This run uses the ASAP7 PDK with modified .lib files. The gates' delay, capacitance and power values were changed, so the results differ from those of the original ASAP7. The other PDK files (.lef, .gds, wire RC) are unchanged.

$ cat config.mk
export PLATFORM = asap7
export DESIGN_NAME = pipeline_hazard_ctrl
export DESIGN_NICKNAME = d
export VERILOG_FILES = /design/src/rtl/pipe_ctrl_pkg.sv /design/src/rtl/load_use_detect.sv /design/src/rtl/pipeline_hazard_ctrl.sv
export SDC_FILE = /design/constraint.sdc
export NUM_CORES = 1
export LEC_CHECK = 0
export BC_NLDM_LIB_FILES = /design/modified/asap7sc7p5t_AO_RVT_FF_nldm_211120.lib /design/modified/asap7sc7p5t_INVBUF_RVT_FF_nldm_220122.lib /design/modified/asap7sc7p5t_OA_RVT_FF_nldm_211120.lib /design/modified/asap7sc7p5t_SIMPLE_RVT_FF_nldm_211120.lib /design/modified/asap7sc7p5t_SEQ_RVT_FF_nldm_220123.lib
export BUFFER_PORTS_ARGS = -buffer_cell BUFx4_ASAP7_75t_R
export CAP_MARGIN = 25
export CORE_ASPECT_RATIO = 1.5
export CORE_MARGIN = 3
export CORE_UTILIZATION = 30
export CORNER = BC
export DETAILED_ROUTE_END_ITERATION = 8
export PLACE_DENSITY = 0.65
export SLEW_MARGIN = 20
export SYNTH_ARGS = -nofsm -noshare
export SYNTH_HDL_FRONTEND = slang
export SYNTH_HIERARCHICAL = 1
export SYNTH_MINIMUM_KEEP_SIZE = 0
export SYNTH_SLANG_ARGS = --single-unit
$ cat constraint.sdc
# times in ps, capacitances in fF
create_clock -name clk -period 322 [get_ports clk]
set_clock_uncertainty 15 [all_clocks]
set_input_delay 16.1 -clock clk [delete_from_list [all_inputs] [get_ports clk]]
set_output_delay 16.1 -clock clk [all_outputs]
set_load 2 [all_outputs]
$ cat src/rtl/pipe_ctrl_pkg.sv
// Shared types and constants for the pipeline hazard controller and its helpers.
// Holds the fence FSM states, the RUN-state action priority and the per-stage control bundle.
package pipe_ctrl_pkg;

    localparam int unsigned REG_ADDR_W = 5;
    localparam int unsigned PC_STEP    = 4;

    typedef enum logic [1:0] {
        ST_RUN,
        ST_DRAIN,
        ST_FLUSH,
        ST_RESUME
    } state_e;

    // Encoded in priority order: a lower-numbered active action masks every later one.
    typedef enum logic [2:0] {
        ACT_NONE,
        ACT_TRAP,
        ACT_MEM_BUSY,
        ACT_MISPREDICT,
        ACT_FENCE,
        ACT_LOAD_USE,
        ACT_IF_BUSY
    } action_e;

    typedef struct packed {
        logic stall_pc;
        logic stall_ifid;
        logic stall_idexe;
        logic stall_exemem;
        logic stall_memwb;
        logic flush_ifid;
        logic flush_idexe;
        logic flush_exemem;
        logic flush_memwb;
    } pipe_ctl_t;

    function automatic action_e run_action(
        input logic trap,
        input logic mem_busy,
        input logic mispredict,
        input logic fence,
        input logic load_use,
        input logic if_busy
    );
        if (trap)            return ACT_TRAP;
        else if (mem_busy)   return ACT_MEM_BUSY;
        else if (mispredict) return ACT_MISPREDICT;
        else if (fence)      return ACT_FENCE;
        else if (load_use)   return ACT_LOAD_USE;
        else if (if_busy)    return ACT_IF_BUSY;
        else                 return ACT_NONE;
    endfunction

endpackage

$ cat src/rtl/load_use_detect.sv
// Combinational load-use compare between the load in EXE and the sources read in ID.
// Kept standalone so forwarding logic can share the same register match.
module load_use_detect
    import pipe_ctrl_pkg::*;
(
    input  logic                  valid_exe,
    input  logic                  is_load_exe,
    input  logic [REG_ADDR_W-1:0] rd_exe,
    input  logic                  valid_id,
    input  logic                  use_rs1_id,
    input  logic [REG_ADDR_W-1:0] rs1_id,
    input  logic                  use_rs2_id,
    input  logic [REG_ADDR_W-1:0] rs2_id,
    output logic                  load_use
);

    logic rs1_hit;
    logic rs2_hit;

    assign rs1_hit  = use_rs1_id && (rs1_id == rd_exe);
    assign rs2_hit  = use_rs2_id && (rs2_id == rd_exe);
    // x0 is never written, so a load targeting it can never create a dependency.
    assign load_use = valid_exe && is_load_exe && (rd_exe != '0) && valid_id && (rs1_hit || rs2_hit);

endmodule

$ cat src/rtl/pipeline_hazard_ctrl.sv
// Central stall/flush/redirect source for the five-stage pipeline, including the
// fence drain -> cache-flush -> resume sequencer and a saturating stall counter.
module pipeline_hazard_ctrl
    import pipe_ctrl_pkg::*;
#(
    parameter int XLEN         = 64,
    parameter int DRAIN_CYCLES = 3,
    parameter int CNT_W        = 32
) (
    input  logic                  clk,
    input  logic                  rst,
    input  logic                  valid_id,
    input  logic                  use_rs1_id,
    input  logic                  use_rs2_id,
    input  logic [REG_ADDR_W-1:0] rs1_id,
    input  logic [REG_ADDR_W-1:0] rs2_id,
    input  logic                  valid_exe,
    input  logic                  is_load_exe,
    input  logic                  fence_exe,
    input  logic [REG_ADDR_W-1:0] rd_exe,
    input  logic [XLEN-1:0]       pc_exe,
    input  logic [XLEN-1:0]       npc_exe,
    input  logic [XLEN-1:0]       predict_pc_exe,
    input  logic                  if_busy,
    input  logic                  mem_busy,
    input  logic                  trap_valid_wb,
    input  logic [XLEN-1:0]       trap_pc_wb,
    input  logic                  cache_flush_done,
    output logic                  stall_pc,
    output logic                  stall_ifid,
    output logic                  stall_idexe,
    output logic                  stall_exemem,
    output logic                  stall_memwb,
    output logic                  flush_ifid,
    output logic                  flush_idexe,
    output logic                  flush_exemem,
    output logic                  flush_memwb,
    output logic                  redirect_valid,
    output logic [XLEN-1:0]       redirect_pc,
    output logic                  cache_flush_req,
    output logic                  ctrl_busy,
    output logic [CNT_W-1:0]      perf_stall_cnt
);

    localparam int DW = (DRAIN_CYCLES < 1) ? 1 : $clog2(DRAIN_CYCLES + 1);
    localparam logic [DW-1:0] DRAIN_LOAD = DW'(DRAIN_CYCLES);

    state_e            state, state_next;
    logic [DW-1:0]     drain_cnt, drain_cnt_next;
    logic [XLEN-1:0]   fence_pc, fence_pc_next;
    logic [CNT_W-1:0]  stall_cnt;

    pipe_ctl_t         ctl;
    logic              redir_v;
    logic [XLEN-1:0]   redir_pc;
    logic              flush_req;
    logic              load_use;
    logic              mispredict;
    logic              fence_take;
    action_e           act;

    load_use_detect u_load_use (
        .valid_exe   (valid_exe),
        .is_load_exe (is_load_exe),
        .rd_exe      (rd_exe),
        .valid_id    (valid_id),
        .use_rs1_id  (use_rs1_id),
        .rs1_id      (rs1_id),
        .use_rs2_id  (use_rs2_id),
        .rs2_id      (rs2_id),
        .load_use    (load_use)
    );

    assign mispredict = valid_exe && (npc_exe != predict_pc_exe);
    assign fence_take = valid_exe && fence_exe;
    assign act        = run_action(trap_valid_wb, mem_busy, mispredict, fence_take, load_use, if_busy);

    // NOTE: every signal gets a default before the case so no path leaves it unassigned (no latches).
    always_comb begin
        ctl            = '0;
        redir_v        = 1'b0;
        redir_pc       = '0;
        flush_req      = 1'b0;
        state_next     = state;
        drain_cnt_next = drain_cnt;
        fence_pc_next  = fence_pc;

        unique case (state)
            ST_RUN: begin
                case (act)
                    ACT_TRAP: begin
                        ctl.flush_ifid   = 1'b1;
                        ctl.flush_idexe  = 1'b1;
                        ctl.flush_exemem = 1'b1;
                        ctl.flush_memwb  = 1'b1;
                        redir_v          = 1'b1;
                        redir_pc         = trap_pc_wb;
                    end
                    ACT_MEM_BUSY: begin
                        ctl.stall_pc     = 1'b1;
                        ctl.stall_ifid   = 1'b1;
                        ctl.stall_idexe  = 1'b1;
                        ctl.stall_exemem = 1'b1;
                        ctl.stall_memwb  = 1'b1;
                    end
                    // A fence that also mispredicts keeps the redirect/flush outputs; the
                    // fence sequence below still starts and refetches after it completes.
                    ACT_MISPREDICT: begin
                        ctl.flush_ifid  = 1'b1;
                        ctl.flush_idexe = 1'b1;
                        redir_v         = 1'b1;
                        redir_pc        = npc_exe;
                    end
                    ACT_FENCE, ACT_LOAD_USE: begin
                        ctl.stall_pc    = 1'b1;
                        ctl.stall_ifid  = 1'b1;
                        ctl.flush_idexe = 1'b1;
                    end
                    ACT_IF_BUSY: begin
                        ctl.stall_pc   = 1'b1;
                        ctl.flush_ifid = 1'b1;
                    end
                    default: ;
                endcase
                if (act == ACT_FENCE || (act == ACT_MISPREDICT && fence_take)) begin
                    fence_pc_next  = pc_exe;
                    drain_cnt_next = DRAIN_LOAD;
                    state_next     = (DRAIN_CYCLES == 0) ? ST_FLUSH : ST_DRAIN;
                end
            end

            ST_DRAIN: begin
                if (trap_valid_wb) begin
                    ctl.flush_ifid   = 1'b1;
                    ctl.flush_idexe  = 1'b1;
                    ctl.flush_exemem = 1'b1;
                    ctl.flush_memwb  = 1'b1;
                    redir_v          = 1'b1;
                    redir_pc         = trap_pc_wb;
                    drain_cnt_next   = '0;
                    state_next       = ST_RUN;
                end else begin
                    ctl.stall_pc     = 1'b1;
                    ctl.stall_ifid   = 1'b1;
                    ctl.flush_idexe  = 1'b1;
                    ctl.stall_exemem = mem_busy;
                    ctl.stall_memwb  = mem_busy;
                    if (!mem_busy) begin
                        if (drain_cnt <= DW'(1)) begin
                            drain_cnt_next = '0;
                            state_next     = ST_FLUSH;
                        end else begin
                            drain_cnt_next = drain_cnt - DW'(1);
                        end
                    end
                end
            end

            ST_FLUSH: begin
                flush_req       = 1'b1;
                ctl.stall_pc    = 1'b1;
                ctl.stall_ifid  = 1'b1;
                ctl.flush_idexe = 1'b1;
                if (cache_flush_done) begin
                    state_next = ST_RESUME;
                end
            end

            ST_RESUME: begin
                ctl.flush_ifid  = 1'b1;
                ctl.flush_idexe = 1'b1;
                redir_v         = 1'b1;
                redir_pc        = fence_pc + XLEN'(PC_STEP);
                state_next      = ST_RUN;
            end
        endcase

        if (rst) begin
            ctl       = '0;
            redir_v   = 1'b0;
            redir_pc  = '0;
            flush_req = 1'b0;
        end
    end

    // NOTE: sequential state uses non-blocking assignments so every register samples pre-edge values.
    always_ff @(posedge clk) begin
        if (rst) begin
            state     <= ST_RUN;
            drain_cnt <= '0;
            fence_pc  <= '0;
            stall_cnt <= '0;
        end else begin
            state     <= state_next;
            drain_cnt <= drain_cnt_next;
            fence_pc  <= fence_pc_next;
            if (ctl.stall_pc && (stall_cnt != '1)) begin
                stall_cnt <= stall_cnt + 1'b1;
            end
        end
    end

    assign stall_pc        = ctl.stall_pc;
    assign stall_ifid      = ctl.stall_ifid;
    assign stall_idexe     = ctl.stall_idexe;
    assign stall_exemem    = ctl.stall_exemem;
    assign stall_memwb     = ctl.stall_memwb;
    assign flush_ifid      = ctl.flush_ifid;
    assign flush_idexe     = ctl.flush_idexe;
    assign flush_exemem    = ctl.flush_exemem;
    assign flush_memwb     = ctl.flush_memwb;
    assign redirect_valid  = redir_v;
    assign redirect_pc     = redir_pc;
    assign cache_flush_req = flush_req;
    assign ctrl_busy       = (state != ST_RUN) && !rst;
    assign perf_stall_cnt  = stall_cnt;

endmodule
$ cat asap7_excerpts/config.mk
# Some lines of asap7/config.mk
# A value set with ?= is a default, which the design's own settings replace.
export DONT_USE_CELLS          = *x1p*_ASAP7* *xp*_ASAP7*
export DONT_USE_CELLS          += SDF* ICG*
export IO_PLACER_H             ?= M4
export IO_PLACER_V             ?= M5
export MIN_ROUTING_LAYER       ?= M2
export MIN_CLK_ROUTING_LAYER   ?= M4
export MAX_ROUTING_LAYER       ?= M7
$ cat asap7_excerpts/tech.lef
# Some lines of asap7/lef/asap7_tech_1x_201209.lef
LAYER M1
  TYPE ROUTING ;
  DIRECTION VERTICAL ;
  PITCH 0.036 ;
  WIDTH 0.018 ;
END M1
LAYER M2
  TYPE ROUTING ;
  DIRECTION HORIZONTAL ;
  WIDTH 0.018 ;
  PITCH 0.045 0.036 ;
END M2
LAYER M3
  TYPE ROUTING ;
  DIRECTION VERTICAL ;
  PITCH 0.036 ;
  WIDTH 0.018 ;
END M3
LAYER M4
  TYPE ROUTING ;
  DIRECTION HORIZONTAL ;
  PITCH 0.048 ;
  WIDTH 0.024 ;
END M4
LAYER M5
  TYPE ROUTING ;
  DIRECTION VERTICAL ;
  PITCH 0.048 ;
  WIDTH 0.024 ;
END M5
LAYER M6
  TYPE ROUTING ;
  DIRECTION HORIZONTAL ;
  PITCH 0.064 ;
  WIDTH 0.032 ;
END M6
LAYER M7
  TYPE ROUTING ;
  DIRECTION VERTICAL ;
  PITCH 0.064 ;
  WIDTH 0.032 ;
  TYPE ROUTING ;
  DIRECTION VERTICAL ;
END M7
# Some lines of asap7/lef/asap7sc7p5t_28_R_1x_220121a.lef
SITE asap7sc7p5t
  CLASS CORE ;
  SIZE 0.054 BY 0.270 ;
END asap7sc7p5t
$ cat asap7_excerpts/setRC.tcl
# Some lines of asap7/setRC.tcl
# Resistance in kohm and capacitance in fF, per um of wire. Final timing uses extracted values instead.
set_layer_rc -layer M2 -resistance 4.62311E-02 -capacitance 1.84542E-01
set_layer_rc -layer M3 -resistance 3.63251E-02 -capacitance 1.53955E-01
set_layer_rc -layer M4 -resistance 2.03083E-02 -capacitance 1.89434E-01
set_layer_rc -layer M5 -resistance 1.93005E-02 -capacitance 1.71593E-01
set_layer_rc -layer M6 -resistance 1.18619E-02 -capacitance 1.76146E-01
set_layer_rc -layer M7 -resistance 1.25311E-02 -capacitance 1.47030E-01
set_wire_rc -signal -resistance 3.23151E-02 -capacitance 1.73323E-01
set_wire_rc -clock -resistance 5.13971E-02 -capacitance 1.44549E-01
$ cat asap7_excerpts/modified/cells.lib
/* modified .lib (not the original values) */
/* Excerpt of the modified library that the flow read. It holds, for a selection of cell families,
   the type with the most total area after synthesis of the first run. It also covers part of the
   worst setup path after synthesis of the first run. Delay tables are given for some arcs of that
   path, cut to the rows and columns near its slews and loads. Of an arc's conditions, only those
   that set its delay on the path are kept. Further tables are examples, with their first few index
   points only. All files have the units and conditions of the first. Other cells, attributes and
   tables are omitted. */
/* /design/modified/asap7sc7p5t_AO_RVT_FF_nldm_211120.lib (modified) */
library (asap7sc7p5t_AO_RVT_FF_nldm_211120) {
  delay_model : table_lookup;
  capacitive_load_unit (1,ff);
  leakage_power_unit : "1pW";
  time_unit : "1ps";
  voltage_unit : "1V";
  nom_voltage : 0.77;
  lu_table_template (delay_template_7x7_x1) {
    variable_1 : input_net_transition;
    variable_2 : total_output_net_capacitance;
  }
  cell (AO21x2_ASAP7_75t_R) {
    area : 0.10206;
    pin (Y) {
      direction : output;
      function : "(A1 * A2) + (B)";
      timing () {
        related_pin : "A2";
        timing_sense : positive_unate;
        timing_type : combinational;
        cell_rise (delay_template_7x7_x1) {
          index_1 ("5, 10, 20");
          index_2 ("1.44, 2.88, 5.76");
          values ( \
            "15.2209, 17.7799, 22.1779", \
            "16.7415, 19.2601, 23.6828", \
            "19.3697, 21.9151, 26.3176" \
          );
        }
      }
    }
    pin (A1) {
      direction : input;
      capacitance : 0.520493;
      rise_capacitance : 0.520493;
      fall_capacitance : 0.514842;
    }
    pin (A2) {
      direction : input;
      capacitance : 0.533869;
      rise_capacitance : 0.533805;
      fall_capacitance : 0.533869;
    }
    pin (B) {
      direction : input;
      capacitance : 0.534081;
      rise_capacitance : 0.528037;
      fall_capacitance : 0.534081;
    }
  }
  cell (AO32x1_ASAP7_75t_R) {
    area : 0.11664;
    leakage_power () {
      value : 87.5332;
    }
    pin (Y) {
      direction : output;
      function : "(A1 * A2 * A3) + (B1 * B2)";
    }
    pin (A1) {
      direction : input;
      capacitance : 0.466984;
      rise_capacitance : 0.462868;
      fall_capacitance : 0.466984;
    }
    pin (A2) {
      direction : input;
      capacitance : 0.394579;
      rise_capacitance : 0.394579;
      fall_capacitance : 0.391766;
    }
    pin (A3) {
      direction : input;
      capacitance : 0.434656;
      rise_capacitance : 0.434656;
      fall_capacitance : 0.431619;
    }
    pin (B1) {
      direction : input;
      capacitance : 0.408164;
      rise_capacitance : 0.407534;
      fall_capacitance : 0.408164;
    }
    pin (B2) {
      direction : input;
      capacitance : 0.372195;
      rise_capacitance : 0.372195;
      fall_capacitance : 0.367882;
    }
  }
}
/* /design/modified/asap7sc7p5t_INVBUF_RVT_FF_nldm_220122.lib (modified) */
library (asap7sc7p5t_INVBUF_RVT_FF_nldm_211120) {
  lu_table_template (delay_template_7x7_x1) {
    variable_1 : input_net_transition;
    variable_2 : total_output_net_capacitance;
  }
  cell (BUFx2_ASAP7_75t_R) {
    area : 0.0729;
    leakage_power () {
      value : 79.1505;
    }
    pin (Y) {
      direction : output;
      function : "A";
    }
    pin (A) {
      direction : input;
      capacitance : 0.507797;
      rise_capacitance : 0.507797;
      fall_capacitance : 0.507501;
    }
  }
  cell (BUFx6f_ASAP7_75t_R) {
    area : 0.1458;
    pin (Y) {
      direction : output;
      function : "A";
      timing () {
        related_pin : "A";
        timing_sense : positive_unate;
        timing_type : combinational;
        cell_fall (delay_template_7x7_x1) {
          index_1 ("5, 10, 20");
          index_2 ("2.88, 5.76, 11.52");
          values ( \
            "15.6272, 17.8126, 21.4852", \
            "17.9092, 20.0787, 23.7783", \
            "22.0304, 24.2335, 27.8653" \
          );
        }
      }
    }
    pin (A) {
      direction : input;
      capacitance : 1.17318;
      rise_capacitance : 1.17318;
      fall_capacitance : 1.17007;
    }
  }
  cell (INVx1_ASAP7_75t_R) {
    area : 0.04374;
    leakage_power () {
      value : 57.7307;
    }
    pin (Y) {
      direction : output;
      function : "!A";
      timing () {
        related_pin : "A";
        timing_sense : negative_unate;
        timing_type : combinational;
        cell_rise (delay_template_7x7_x1) {
          index_1 ("5, 10");
          index_2 ("0.72, 1.44");
          values ( \
            "6.22915, 8.5977", \
            "8.00181, 10.6146" \
          );
        }
      }
    }
    pin (A) {
      direction : input;
      capacitance : 0.567484;
      rise_capacitance : 0.567453;
      fall_capacitance : 0.567484;
    }
  }
}
/* /design/modified/asap7sc7p5t_OA_RVT_FF_nldm_211120.lib (modified) */
library (asap7sc7p5t_OA_RVT_FF_nldm_211120) {
  lu_table_template (delay_template_7x7_x1) {
    variable_1 : input_net_transition;
    variable_2 : total_output_net_capacitance;
  }
  power_lut_template (power_template_7x7_x1) {
    variable_1 : input_transition_time;
    variable_2 : total_output_net_capacitance;
  }
  cell (OA211x2_ASAP7_75t_R) {
    area : 0.11664;
    leakage_power () {
      value : 112.067;
    }
    pin (Y) {
      direction : output;
      function : "(A1 * B * C) + (A2 * B * C)";
      internal_power () {
        related_pin : "C";
        when : "(!A1 * A2 * B)";
        rise_power (power_template_7x7_x1) {
          index_1 ("5, 10");
          index_2 ("1.44, 2.88, 5.76");
          values ( \
            "0.215265, 0.220893, 0.229554", \
            "0.213269, 0.218706, 0.227442" \
          );
        }
      }
    }
    pin (A1) {
      direction : input;
      capacitance : 0.546578;
      rise_capacitance : 0.542005;
      fall_capacitance : 0.546578;
    }
    pin (A2) {
      direction : input;
      capacitance : 0.576123;
      rise_capacitance : 0.575768;
      fall_capacitance : 0.576123;
    }
    pin (B) {
      direction : input;
      capacitance : 0.441387;
      rise_capacitance : 0.441387;
      fall_capacitance : 0.434594;
    }
    pin (C) {
      direction : input;
      capacitance : 0.451734;
      rise_capacitance : 0.451734;
      fall_capacitance : 0.443533;
    }
  }
  cell (OA21x2_ASAP7_75t_R) {
    area : 0.10206;
    pin (Y) {
      direction : output;
      function : "(A1 * B) + (A2 * B)";
      timing () {
        related_pin : "B";
        timing_sense : positive_unate;
        timing_type : combinational;
        when : "(A1 * !A2)";
        cell_rise (delay_template_7x7_x1) {
          index_1 ("5, 10, 20");
          index_2 ("1.44, 2.88");
          values ( \
            "15.4096, 17.8329", \
            "16.2818, 18.7036", \
            "17.985, 20.4034" \
          );
        }
      }
    }
    pin (A1) {
      direction : input;
      capacitance : 0.624541;
      rise_capacitance : 0.616221;
      fall_capacitance : 0.624541;
    }
    pin (A2) {
      direction : input;
      capacitance : 0.654975;
      rise_capacitance : 0.654975;
      fall_capacitance : 0.654905;
    }
    pin (B) {
      direction : input;
      capacitance : 0.642684;
      rise_capacitance : 0.642684;
      fall_capacitance : 0.635545;
    }
  }
}
/* /design/modified/asap7sc7p5t_SIMPLE_RVT_FF_nldm_211120.lib (modified) */
library (asap7sc7p5t_SIMPLE_RVT_FF_nldm_250407) {
  lu_table_template (delay_template_7x7) {
    variable_1 : input_net_transition;
    variable_2 : total_output_net_capacitance;
  }
  power_lut_template (power_template_7x7) {
    variable_1 : input_transition_time;
    variable_2 : total_output_net_capacitance;
  }
  cell (AND2x2_ASAP7_75t_R) {
    area : 0.08748;
    cell_leakage_power : 136.17;
    leakage_power () {
      value : 136.17;
    }
    pin (Y) {
      direction : output;
      function : "(A * B)";
      timing () {
        related_pin : "A";
        timing_sense : positive_unate;
        timing_type : combinational;
        cell_rise (delay_template_7x7) {
          index_1 ("5, 10, 20");
          index_2 ("1.44, 2.88, 5.76");
          values ( \
            "19.7907, 23.1795, 29.0251", \
            "21.1117, 24.4972, 30.3352", \
            "23.4692, 26.8727, 32.7279" \
          );
        }
      }
    }
    pin (A) {
      direction : input;
      capacitance : 0.395869;
      rise_capacitance : 0.395869;
      fall_capacitance : 0.387965;
    }
    pin (B) {
      direction : input;
      capacitance : 0.403908;
      rise_capacitance : 0.403297;
      fall_capacitance : 0.403908;
    }
  }
  cell (NAND2x1_ASAP7_75t_R) {
    area : 0.08748;
    cell_leakage_power : 83.246;
    leakage_power () {
      value : 83.246;
    }
    pin (Y) {
      direction : output;
      function : "(!A) + (!B)";
      timing () {
        related_pin : "A";
        timing_sense : negative_unate;
        timing_type : combinational;
        cell_rise (delay_template_7x7) {
          index_1 ("5, 10");
          index_2 ("0.72, 1.44, 2.88");
          values ( \
            "7.21209, 9.0742, 12.6938", \
            "8.7364, 10.6096, 14.2539" \
          );
        }
      }
    }
    pin (A) {
      direction : input;
      capacitance : 0.884764;
      rise_capacitance : 0.884764;
      fall_capacitance : 0.857154;
    }
    pin (B) {
      direction : input;
      capacitance : 0.886051;
      rise_capacitance : 0.884731;
      fall_capacitance : 0.886051;
    }
  }
  cell (NOR2x1_ASAP7_75t_R) {
    area : 0.08748;
    cell_leakage_power : 85.7823;
    leakage_power () {
      value : 85.7823;
    }
    pin (Y) {
      direction : output;
      function : "(!A * !B)";
    }
    pin (A) {
      direction : input;
      capacitance : 0.762608;
      rise_capacitance : 0.736925;
      fall_capacitance : 0.762608;
    }
    pin (B) {
      direction : input;
      capacitance : 0.772933;
      rise_capacitance : 0.772933;
      fall_capacitance : 0.771561;
    }
  }
  cell (NOR2x2_ASAP7_75t_R) {
    area : 0.1458;
    pin (Y) {
      direction : output;
      function : "(!A * !B)";
      timing () {
        related_pin : "B";
        timing_sense : negative_unate;
        timing_type : combinational;
        cell_rise (delay_template_7x7) {
          index_1 ("10, 20");
          index_2 ("1.44, 2.88, 5.76");
          values ( \
            "9.42524, 12.0702, 16.8892", \
            "11.6645, 15.168, 20.8404" \
          );
        }
      }
    }
    pin (A) {
      direction : input;
      capacitance : 1.47582;
      rise_capacitance : 1.42715;
      fall_capacitance : 1.47582;
    }
    pin (B) {
      direction : input;
      capacitance : 1.55861;
      rise_capacitance : 1.55861;
      fall_capacitance : 1.55565;
    }
  }
  cell (OR3x1_ASAP7_75t_R) {
    area : 0.08748;
    cell_leakage_power : 131.78;
    leakage_power () {
      value : 131.78;
    }
    pin (Y) {
      direction : output;
      function : "(A) + (B) + (C)";
    }
    pin (A) {
      direction : input;
      capacitance : 0.607936;
      rise_capacitance : 0.607936;
      fall_capacitance : 0.606794;
    }
    pin (B) {
      direction : input;
      capacitance : 0.570264;
      rise_capacitance : 0.559358;
      fall_capacitance : 0.570264;
    }
    pin (C) {
      direction : input;
      capacitance : 0.601029;
      rise_capacitance : 0.588842;
      fall_capacitance : 0.601029;
    }
  }
  cell (OR3x2_ASAP7_75t_R) {
    area : 0.10206;
    pin (Y) {
      direction : output;
      function : "(A) + (B) + (C)";
      timing () {
        related_pin : "A";
        timing_sense : positive_unate;
        timing_type : combinational;
        cell_fall (delay_template_7x7) {
          index_1 ("5, 10, 20");
          index_2 ("2.88, 5.76");
          values ( \
            "20.2693, 24.0042", \
            "21.2255, 24.9616", \
            "23.4726, 27.2027" \
          );
        }
      }
    }
    pin (A) {
      direction : input;
      capacitance : 0.608751;
      rise_capacitance : 0.608751;
      fall_capacitance : 0.607788;
    }
    pin (B) {
      direction : input;
      capacitance : 0.570215;
      rise_capacitance : 0.559202;
      fall_capacitance : 0.570215;
    }
    pin (C) {
      direction : input;
      capacitance : 0.598369;
      rise_capacitance : 0.586242;
      fall_capacitance : 0.598369;
    }
  }
  cell (XOR2x2_ASAP7_75t_R) {
    area : 0.16038;
    cell_leakage_power : 159.297;
    leakage_power () {
      value : 159.297;
    }
    pin (Y) {
      direction : output;
      function : "(A * !B) + (!A * B)";
      timing () {
        related_pin : "A";
        timing_sense : non_unate;
        timing_type : combinational;
        cell_rise (delay_template_7x7) {
          index_1 ("5, 10");
          index_2 ("1.44, 2.88");
          values ( \
            "19.7156, 21.9221", \
            "20.9679, 23.178" \
          );
        }
      }
      internal_power () {
        related_pin : "B";
        rise_power (power_template_7x7) {
          index_1 ("5, 10");
          index_2 ("1.44, 2.88");
          values ( \
            "1.66713, 1.68454", \
            "1.65134, 1.67227" \
          );
        }
      }
    }
    pin (A) {
      direction : input;
      capacitance : 0.826536;
      rise_capacitance : 0.762537;
      fall_capacitance : 0.826536;
    }
    pin (B) {
      direction : input;
      capacitance : 0.897844;
      rise_capacitance : 0.897844;
      fall_capacitance : 0.892416;
    }
  }
}
/* /design/modified/asap7sc7p5t_SEQ_RVT_FF_nldm_220123.lib (modified) */
library (asap7sc7p5t_SEQ_RVT_FF_nldm_220123) {
  lu_table_template (delay_template_7x7) {
    variable_1 : input_net_transition;
    variable_2 : total_output_net_capacitance;
  }
  power_lut_template (passive_power_template_7x1) {
    variable_1 : input_transition_time;
  }
  cell (DFFHQNx1_ASAP7_75t_R) {
    area : 0.2916;
    leakage_power () {
      value : 295.368;
    }
    pin (QN) {
      direction : output;
      function : "IQN";
      timing () {
        related_pin : "CLK";
        timing_sense : non_unate;
        timing_type : rising_edge;
        cell_fall (delay_template_7x7) {
          index_1 ("5, 10, 20");
          index_2 ("2.88, 5.76, 11.52");
          values ( \
            "49.8786, 60.5106, 78.2437", \
            "51.714, 62.3448, 80.0603", \
            "54.9659, 65.6002, 83.352" \
          );
        }
      }
    }
    pin (CLK) {
      direction : input;
      capacitance : 0.480249;
      rise_capacitance : 0.476053;
      fall_capacitance : 0.480249;
      internal_power () {
        when : "(!D * !QN)";
        fall_power (passive_power_template_7x1) {
          index_1 ("5, 10, 20");
          values ( \
            "0.598549, 0.593718, 0.589418" \
          );
        }
      }
    }
    pin (D) {
      direction : input;
      capacitance : 0.571642;
      rise_capacitance : 0.571642;
      fall_capacitance : 0.569716;
    }
    ff (IQN,IQNN) {
      clocked_on : "CLK";
      next_state : "!D";
    }
  }
}
The following results are with the modified .lib, not the original.
* Cells and area after synthesis of the first run, for the excerpt's cell types *
cells by type
  cell                           count  area (um^2)
  DFFHQNx1                       100    29.160
  XOR2x2                         83     13.312
  OA211x2                        75     8.748
  NAND2x1                        98     8.573
  AND2x2                         64     5.599
  AO32x1                         43     5.016
  OR3x1                          50     4.374
  BUFx2                          56     4.082
  OA21x2                         23     2.347
  INVx1                          46     2.012
  NOR2x1                         18     1.575
  BUFx6f                         8      1.166
  OR3x2                          7      0.714
  NOR2x2                         3      0.437
  AO21x2                         2      0.204
  types not in the excerpt (26)  253    28.839
  total                          929    116.159

* Worst setup path after synthesis of the first run, arc by arc *
No wires, ideal clock.

start of the path
  kind = reg-to-reg
  clock arrival at the launching flip-flop = 0.0 ps

arc by arc
  cell      timing arc  edges         input transition (ps)  load (fF)  cell delay (ps)
  DFFHQNx1  CLK to QN   rise to fall  0.0                    2.98       48.4
  OR5x1     D to Y      fall to fall  30.3                   1.17       29.3
  BUFx6f    A to Y      fall to fall  11.0                   5.07       20.0
  OR5x1     D to Y      fall to fall  10.4                   1.17       26.9
  BUFx6f    A to Y      fall to fall  11.1                   5.05       20.0
  OR2x2     A to Y      fall to fall  10.4                   1.17       13.8
  BUFx6f    A to Y      fall to fall  5.8                    5.89       18.3
  OR3x2     A to Y      fall to fall  11.3                   2.91       21.6
  NOR2x2    B to Y      fall to rise  11.1                   3.71       13.8
  OR3x2     C to Y      rise to rise  19.2                   2.03       13.8
  OA21x2    B to Y      rise to rise  7.4                    2.29       17.3
  BUFx12f   A to Y      rise to rise  10.7                   7.12       18.6
  BUFx12f   A to Y      rise to rise  10.5                   8.78       19.3
  OA21x2    A1 to Y     rise to rise  11.8                   0.53       15.4
  AO21x2    A2 to Y     rise to rise  6.1                    0.57       14.0

at the end point
  arrival time = 310.3 ps
  required time = 289.0 ps
  slack = -21.3 ps

The following results are with the modified .lib, not the original.
==> impl_metrics.csv, run 1 <==
group,metric,value,unit
power,ir_drop,4250,uV
drt,drc,0,
grt,grt.overflow.total,0,
setup_path,slowest_delay,48,ps
sta,setup_viol,56,
worst_hold_path,min_path_type,"input pin to flip-flop",
synth,ys_types,41,
synth,syn_nets,1212,
setup_path,cp_max_fo,4,
cells_and_area,antenna_cells,0,
drt,drtIter0Drc,160,
grt,grt_usage,0.0959,
synth,ys.flop_type,"DFFHQNx1",
place,gp_congestion,0.590,
synth,netlist.area_leader.share,0.251,
synth,synth_top_cell_by_area,"DFFHQNx1",
setup_path,cp-start-kind,"flip-flop",
synth,async_flop_share,0,
synth,syn_avg_cell_area,0.125,sq um
flow_run,maxCapViolations,0,
cells_and_area,final_common_cell,"BUFx4",
grt,grt_pass1_wl,7600,microns
synth,netlist_instances,929,
floorplanning,die_h,30.1,microns
sta,fmax,2650,MHz
cells_and_area,fin_nets,1860,
synth,yosysSeqAreaShare,0.251,
power,total_power,1.27,mW
drt,via_per_inst,7.04,
floorplanning,start_util,0.305,
sta,setup_ws,-54.8,ps
place,hpwl,4500,microns
sta,worstMarginPinSlew,109,ps
drt,routed_wl,5490,microns
outcome,status,"finished, violations left",
sta,slew-limit-headroom,0.661,
drt,routed-via-count,12400,
power,power_density,6700,nW/um^2
floorplanning,die_w,22.1,microns
sta,fin_crit_sh,1.17,
synth,syn_area,116,sq um
clocking,insertion_delay,60,ps
clocking,cts_tree,"done",
grt,grt_pass1_vias,11800,
cells_and_area,fillers,1992,
place,portBuffers,390,
setup_path,required,291,ps
clocking,clk_pin_slew,20,ps
clocking,clockBufferDepth,2,
cells_and_area,final_cell_mix,"BUFx4 (346), BUFx2 (192), DFFHQNx1 (100), NAND2x1 (98), BUFx3 (90)",
setup_path,arrival,346,ps
floorplanning,dieArea,664,sq um
sta,hold_viol_final,0,
grt,grt_max_degree,56,
outcome,violations,"negative setup slack",
sta,maxSlewViolCount,0,
sta,rsz0062_at_grt,"yes",
cells_and_area,drive_above_1_share,0.666,
cells_and_area,area_growth,63.1,%
clocking,htreeDepth,3,
cells_and_area,fin_area,189,sq um
synth,synth.area.top_cells,"DFFHQNx1 (25%), XOR2x2 (11%), OA211x2 (7.5%)",
sta,post-route-min-period,377,ps
setup_path,cp_common_cell,"OR5x1",
floorplanning,ios,391,
drt,ant_nets,0,
synth,ys.warnings.count,33,
floorplanning,row_count,88,
setup_path,path_class,"flip-flop to output pin",
drt,firstDrtPassIters,4,
synth,ys_seq_elements,100,
floorplanning,core_area,381,sq um
setup_path,endpoint_kind,"output pin",
clocking,root_buffer,"BUFx8",
place,placed_cell_area,165,sq um
power,p_leak,170,nW
clocking,cts_buffers,9,
setup_path,path_cells,"OR5x1 > OR3x1 > OR3x2 > OR5x1 > OR5x1 > OR3x1 > XOR2x2 > AO222x2 > AND2x4 > BUFx6f",
drt,wl_per_cell,3.12,microns
clocking,clock-sinks,100,
setup_path,slowest_stage,"DFFHQNx1",
## sequential cells by signal, summed over array words and instances (netlist names)
name	count
drain_cnt	2
fence_pc	64
perf_stall_cnt	32
state	2
## kinds of logic after synthesis
logic type             after synthesis  share of synthesized area
AO/OA/AOI/OAI                      260                      0.261
XOR/XNOR                            94                      0.130
buffers and inverters              115                     0.0695
flip-flops                         100                      0.251
AND/OR/NAND/NOR                    360                      0.288
## through the flow
step	hold WS, ps	utilization	std cells	setup TNS, ps	worst slack (ps)
3_3_place_gp	29.6	0.434	1525	-27.8	-2.92
4_1_cts	0.0310	0.491	1751	-1833	-57.8
3_5_place_dp	29.3	0.434	1525	-17.4	-3.29
5_1_grt	0.261	0.497	1758	-2345	-65.1
2_1_floorplan	7.04	-	929	-176	-18.0
6_report	3.36	0.497	1758	-1754	-54.8
## synthesized netlist by cell type (4+ instances only)
cell type	instances
AND2x2	64
AND3x1	21
AND4x1	8
AO21x1	49
AO222x2	21
AO32x1	43
AOI21x1	10
BUFx2	56
BUFx6f	8
DFFHQNx1	100
INVx1	46
NAND2x1	98
NOR2x1	18
OA211x2	75
OA21x2	23
OAI21x1	28
OR2x2	23
OR3x1	50
OR3x2	7
OR4x1	35
OR5x1	19
XNOR2x1	4
XNOR2x2	7
XOR2x2	83
## critical path: cells and delay by family, from the launching register on
family,cells,cell delay [ps]
flops,1,48
buf+inv,1,18
compound gates,1,30
xor+xnor,1,18
simple gates,7,168
## final timing paths
check / start / end / slack [ps] / cells after the start
setup / recovery: fence_pc[6] / redirect_pc[48] / -55 / 10
hold / removal: pc_exe[3] / fence_pc[3] / 3 / 4
setup reg to reg: perf_stall_cnt[0] / perf_stall_cnt[11] / 27 / 9
hold reg to reg: perf_stall_cnt[17] / perf_stall_cnt[17] / 35 / 1
## where the power goes
group	leakage, nW	switching [mW]	total, mW	internal, mW
clock network	2.47	0.176	0.334	0.158
logic	136	0.179	0.527	0.348
registers	32.2	0.0102	0.408	0.398
## metal layers
metal / wire, microns / GRT usage
M2: 1590 / 0.161
M3: 2430 / 0.182
M4: 911 / 0.0707
M5: 558 / 0.0607
M6: 0 / 0
M7: 0 / 0
## timing repair
| item | CTS | global route |
|---|---|---|
| setup buffers | 10 | 8 |
| hold endpoints to repair | 73 | 0 |
| resized for setup | 94 | 57 |
| setup endpoints to repair | 64 | 64 |
| gates cloned | 9 | 0 |
| hold buffers | 191 | 0 |
| pin swaps | 30 | 39 |
## cell type report
cell class	instances	area (sq um)	area share
tap	176	5.13	0.0271
clock inverter	5	0.889	0.00469
multi-input combinational	715	81.1	0.428
timing repair buffer	705	69.1	0.365
inverter	46	2.03	0.0107
sequential	100	29.2	0.154
clock buffer	11	2.13	0.0112
(Power assumes the default switching activity.)
==> inputs of run 2 (changes only) <==
Settings changed: BUFFER_PORTS_ARGS -buffer_cell BUFx4_ASAP7_75t_R to -buffer_cell BUFx3_ASAP7_75t_R, PLACE_DENSITY 0.65 to 0.55.
The following results are with the modified .lib, not the original.
==> impl_metrics.csv, run 2 (synthesized netlist as in run 1, its figures left out) <==
group,metric,value,unit
setup_path,worst-r2r-cell-count,9,
sta,rsz0062_at_grt,"yes",
cells_and_area,final_common_cell,"BUFx3",
cells_and_area,top_register,"fence_pc",
worst_hold_path,hp-start,"pc_exe[24]",
drt,drtIter0Drc,230,
sta,setup_viol,53,
clocking,insertion_delay,59,ps
setup_path,cp_max_fo,5,
setup_path,endpoint_kind,"output pin",
setup_path,r2r_start,"perf_stall_cnt[4]",
drt,wl_m4,958,microns
sta,fmax,2620,MHz
clocking,clockBufferDepth,2,
setup_path,timing.rr.end,"perf_stall_cnt[11]",
drt,routed-via-count,12200,
cells_and_area,largest_register_ffs,64,
floorplanning,ios,391,
drt,routed_wl,5430,microns
drt,routedLengthm2,1590,microns
setup_path,path_cells,"OR5x1 > OR3x1 > OR3x2 > OR3x2 > OR5x1 > OR4x1 > XOR2x2 > AO222x2 > AND2x4 > BUFx6f",
sta,hold_viol_final,0,
grt,grt_usage,0.0956,
drt,wl_per_cell,3.11,microns
floorplanning,core_area,381,sq um
setup_path,slowest_delay,48,ps
power,p_leak,167,nW
cells_and_area,utilization,0.482,
clocking,htreeDepth,3,
setup_path,required,291,ps
clocking,clock-sinks,100,
worst_hold_path,min_path_type,"input pin to flip-flop",
worst_hold_path,min_path_cells,5,
cells_and_area,final_cell_mix,"BUFx3 (410), BUFx2 (204), DFFHQNx1 (100), NAND2x1 (98), XOR2x2 (83)",
sta,worstMarginPinSlew,211,ps
grt,grt.overflow.total,0,
grt,grt_pass1_wl,7600,microns
floorplanning,die_h,30.1,microns
setup_path,r2r_slack,31,ps
outcome,violations,"negative setup slack",
power,total_power,1.30,mW
setup_path,slowest_stage,"DFFHQNx1",
cells_and_area,drive_above_1_share,0.662,
drt,ant_nets,0,
sta,slew-limit-headroom,0.341,
sta,post-route-min-period,382,ps
drt,drc,0,
power,ir_drop,3360,uV
grt,grt_max_degree,83,
power,power_density,7110,nW/um^2
place,portBuffers,390,
setup_path,path_class,"flip-flop to output pin",
setup_path,arrival,351,ps
setup_path,crit_buf_inv,1,
clocking,cts_buffers,9,
flow_run,maxCapViolations,0,
clocking,cts_tree,"done",
cells_and_area,antenna_cells,0,
clocking,clk_pin_slew,21,ps
drt,firstDrtPassIters,4,
floorplanning,die_w,22.1,microns
drt,via_per_inst,6.99,
cells_and_area,area_growth,58.0,%
sta,maxSlewViolCount,0,
sta,fin_crit_sh,1.19,
clocking,root_buffer,"BUFx8",
outcome,status,"finished, violations left",
place,hpwl,4520,microns
floorplanning,start_util,0.305,
setup_path,cp_top_family,"simple AND/OR/NAND/NOR gates",
floorplanning,dieArea,664,sq um
sta,worst_hold_slack,6.46,ps
floorplanning,row_count,88,
worst_hold_path,hold_path_end,"fence_pc[24]",
drt,wl_m3,2400,microns
place,pre_cts_slack,-7.42,ps
place,gp_congestion,0.607,
grt,grt_pass1_vias,11800,
cells_and_area,fin_nets,1846,
sta,setup_ws,-59.9,ps
setup_path,cp-start-kind,"flip-flop",
sta,tns,-1707,ps
==> run 2: cell types whose count changed in the layout (fill, tap and decap cells not counted), moves of 3 or more <==
| cell | delta |
|---|---|
| AND2x2 | -9 |
| BUFx3 | +320 |
| AND2x4 | +8 |
| BUFx6f | +3 |
| BUFx2 | +12 |
| BUFx4 | -346 |
==> run 2: how the worst max path moves through the flow <==
stage                      start            endpoint  slack (ps)  cells past startpoint
4_1_cts              fence_pc[3]     redirect_pc[63]         -65                     10
2_1_floorplan  perf_stall_cnt[4]  perf_stall_cnt[26]         -18                     14
3_3_place_gp         fence_pc[6]     redirect_pc[63]          -6                     10
5_1_grt              fence_pc[6]     redirect_pc[63]         -70                     10
3_5_place_dp         fence_pc[6]     redirect_pc[63]          -7                     10
6_report             fence_pc[6]     redirect_pc[63]         -60                     10
==> run 2: worst min-delay path: cells and delay by family <==
family / cells / cell delay [ps]
buffers and inverters: 4 / 63
AO/OA/AOI/OAI: 1 / 20
==> run 2: stage by stage <==
step | cells | instance area, sq um
2_1_floorplan | 929 | 117
3_3_place_gp | 1509 | 158
3_5_place_dp | 1509 | 158
4_1_cts | 1738 | 181
5_1_grt | 1744 | 184
6_report | 1744 | 184
==> run 2: final cells by class <==
cell class / count / area (sq um)
inverter: 46 / 2.03
clock inverter: 3 / 0.248
fill: 2066 / 197
clock buffer: 13 / 2.96
tap: 176 / 5.13
sequential: 100 / 29.2
timing repair buffer: 692 / 62.7
multi-input combinational: 714 / 81.4
==> run 2: power by group <==
part | total [mW] | internal [mW] | switching [mW]
logic | 0.510 | 0.332 | 0.178
clock network | 0.387 | 0.216 | 0.171
registers | 0.408 | 0.398 | 0.0104
==> run 2: layer usage <==
metal / up-vias / global-route usage / share of wire
M1: 4669 / - / -
M3: 795 / 0.181 / 0.44
M4: 215 / 0.0809 / 0.18
M6: 0 / 0 / 0.00018
M5: 2 / 0.0546 / 0.088
M2: 6510 / 0.157 / 0.29
M7: - / 0 / 0
==> run 2: timing repair <==
item                       in CTS  in global routing
gates cloned                    5                  0
setup buffers                   6                  8
setup endpoints to repair      64                 64
hold buffers                  202                  0
hold endpoints to repair       77                  0
resized for setup              93                 33
pin swaps                      39                 33
==> inputs of run 3 (changes only) <==
Settings changed: SYNTH_HIERARCHICAL 1 to default, SYNTH_MINIMUM_KEEP_SIZE 0 to default.
The following results are with the modified .lib, not the original.
==> impl_metrics.csv, run 3 <==
group,metric,value,unit
floorplanning,die_h,30.2,microns
cells_and_area,fillers,2103,
outcome,violations,"negative setup slack",
floorplanning,die_w,22.2,microns
floorplanning,ios,391,
synth,netlist_instances,942,
place,gp_congestion,0.598,
power,p_seq_frac,0.319,
drt,drc,0,
cells_and_area,fin_nets,1910,
grt,grt_max_degree,67,
drt,via_per_inst,6.95,
synth,ys.warnings.count,1,
setup_path,cp-start-kind,"flip-flop",
clocking,root_buffer,"BUFx8",
drt,firstDrtPassIters,4,
power,netSwitchingFraction,0.288,
sta,setup_viol,65,
drt,ant_nets,0,
power,pwr-share-clk,0.246,
clocking,clk_pin_slew,20,ps
floorplanning,core_area,382,sq um
setup_path,arrival,344,ps
synth,async_flop_share,0,
grt,grt_usage,0.0954,
sta,maxSlewViolCount,0,
power,ir_drop,2950,uV
clocking,clock-sinks,100,
setup_path,path_class,"flip-flop to output pin",
synth,yosysSeqAreaShare,0.248,
sta,post-route-min-period,375,ps
cells_and_area,final_cell_mix,"BUFx3 (432), BUFx2 (204), NAND2x1 (100), BUFx6f (100), DFFHQNx1 (99)",
cells_and_area,multiInputGateArea,81.9,sq um
outcome,status,"finished, violations left",
floorplanning,start_util,0.307,
power,power_density,6880,nW/um^2
cells_and_area,area_growth,61.2,%
flow_run,maxCapViolations,0,
setup_path,endpoint_kind,"output pin",
power,switchingPower,0.375,mW
cells_and_area,antenna_cells,0,
power,p_leak,169,nW
sta,slew-limit-headroom,0.462,
synth,syn_avg_cell_area,0.125,sq um
clocking,insertion_delay,58,ps
setup_path,cp_max_fo,6,
place,dp_cells,1556,
synth,yosysMostFrequentCell,"NAND2x1",
place,pre_cts_slack,-39.7,ps
synth,ys_types,34,
cells_and_area,largest_register_ffs,64,
place,hpwl,4560,microns
power,intPower,0.927,mW
sta,setup_ws,-53.4,ps
synth,synth.area.top_cells,"DFFHQNx1 (25%), XNOR2x2 (10%), OA211x2 (7.9%)",
grt,grt.overflow.total,0,
worst_hold_path,min_path_type,"input pin to flip-flop",
drt,drtIter0Drc,248,
sta,fin_crit_sh,1.17,
clocking,clockBufferDepth,2,
place,portBuffers,390,
sta,worstMarginPinSlew,172,ps
sta,hold_viol_final,0,
grt,grt_pass1_vias,12200,
cells_and_area,top_register,"fence_pc",
clocking,cts_tree,"done",
synth,syn_area,118,sq um
clocking,cts_buffers,9,
cells_and_area,fin_cells,1807,
cells_and_area,register_area,29.2,sq um
floorplanning,row_count,88,
sta,fmax,2660,MHz
synth,ys.flop_type,"DFFHQNx1",
synth,ys_seq_elements,100,
grt,grt_pass1_wl,7690,microns
floorplanning,dieArea,670,sq um
setup_path,required,291,ps
power,comb_power_share,0.435,
synth,yosys-top-cells-count,"NAND2x1 (102), DFFHQNx1 (100), OA211x2 (80), XNOR2x2 (76), AND2x2 (64)",
cells_and_area,drive_above_1_share,0.666,
drt,routed_wl,5550,microns
synth,synth_top_cell_by_area,"DFFHQNx1",
drt,routed-via-count,12600,
clocking,htreeDepth,3,
drt,wl_per_cell,3.07,microns
sta,worst_hold_slack,5.60,ps
synth,netlist.area_leader.share,0.248,
sta,rsz0062_at_grt,"yes",
synth,syn_nets,1225,
cells_and_area,final_common_cell,"BUFx3",
run 3: timing repair:
action | in CTS | in global routing
gates cloned | 7 | 2
setup buffers | 22 | 10
setup endpoints to repair | 67 | 96
pin swaps | 43 | 45
hold buffers | 201 | 0
endpoints found under the hold margin | 77 | 0
gates resized for setup | 143 | 26
run 3: power by group through the flow:
stage	Clock (mW)	Combinational (mW)	Sequential (mW)
CTS	0.323	0.562	0.415
finish	0.320	0.567	0.415
floorplan	0	0.282	0.437
detailed placement	0	0.476	0.430
global placement	0	0.476	0.430
global route	0.338	0.588	0.416
run 3: metrics by stage:
step	utilization	power (mW)	setup TNS, ps	cell area (sq um)
finish	0.495	1.30	-2289	189
global route	0.495	1.34	-2879	189
CTS	0.490	1.30	-2432	187
detailed placement	0.424	0.906	-4766	162
global placement	0.424	0.906	-4258	162
floorplan	-	0.719	0	118
run 3: metal layers:
metal / up-vias / wire length [microns] / global-route usage
M7: - / 0 / 0
M6: 0 / 0 / 0
M5: 2 / 586 / 0.0650
M4: 229 / 823 / 0.0647
M3: 819 / 2490 / 0.181
M2: 6676 / 1650 / 0.161
M1: 4841 / - / -
run 3: final timing paths:
path / from / endpoint / slack [ps] / cells past startpoint
max: fence_pc[25] / redirect_pc[49] / -53 / 10
min: fence_exe / perf_stall_cnt[30] / 6 / 6
min reg2reg: perf_stall_cnt[30] / perf_stall_cnt[30] / 35 / 1
max reg2reg: perf_stall_cnt[10] / perf_stall_cnt[8] / 23 / 10
run 3: cell families after synthesis:
group / share of synthesized area
and+or+nand+nor: 0.281
AOI/OAI and AO/OA: 0.271
buffers and inverters: 0.0712
DFF: 0.248
xor gates and xnor gates: 0.128
run 3: final cells by class:
cell class	instances	share of cell area
repair buffers	743	0.362
clock buffers	12	0.0116
flip-flops and latches	100	0.154
multi-input cells	724	0.433
clock inverters	3	0.00131
inverters	49	0.0115
well taps	176	0.0271
run 3: critical path, stage by stage, from the launching register on:
cell	delay (ps)
DFFHQNx1	48
OR5x1	30
OR4x1	24
OR4x2	31
OR3x1	22
OR4x1	23
OR4x1	25
AO32x1	24
AO21x1	17
AND2x4	18
BUFx6f	18
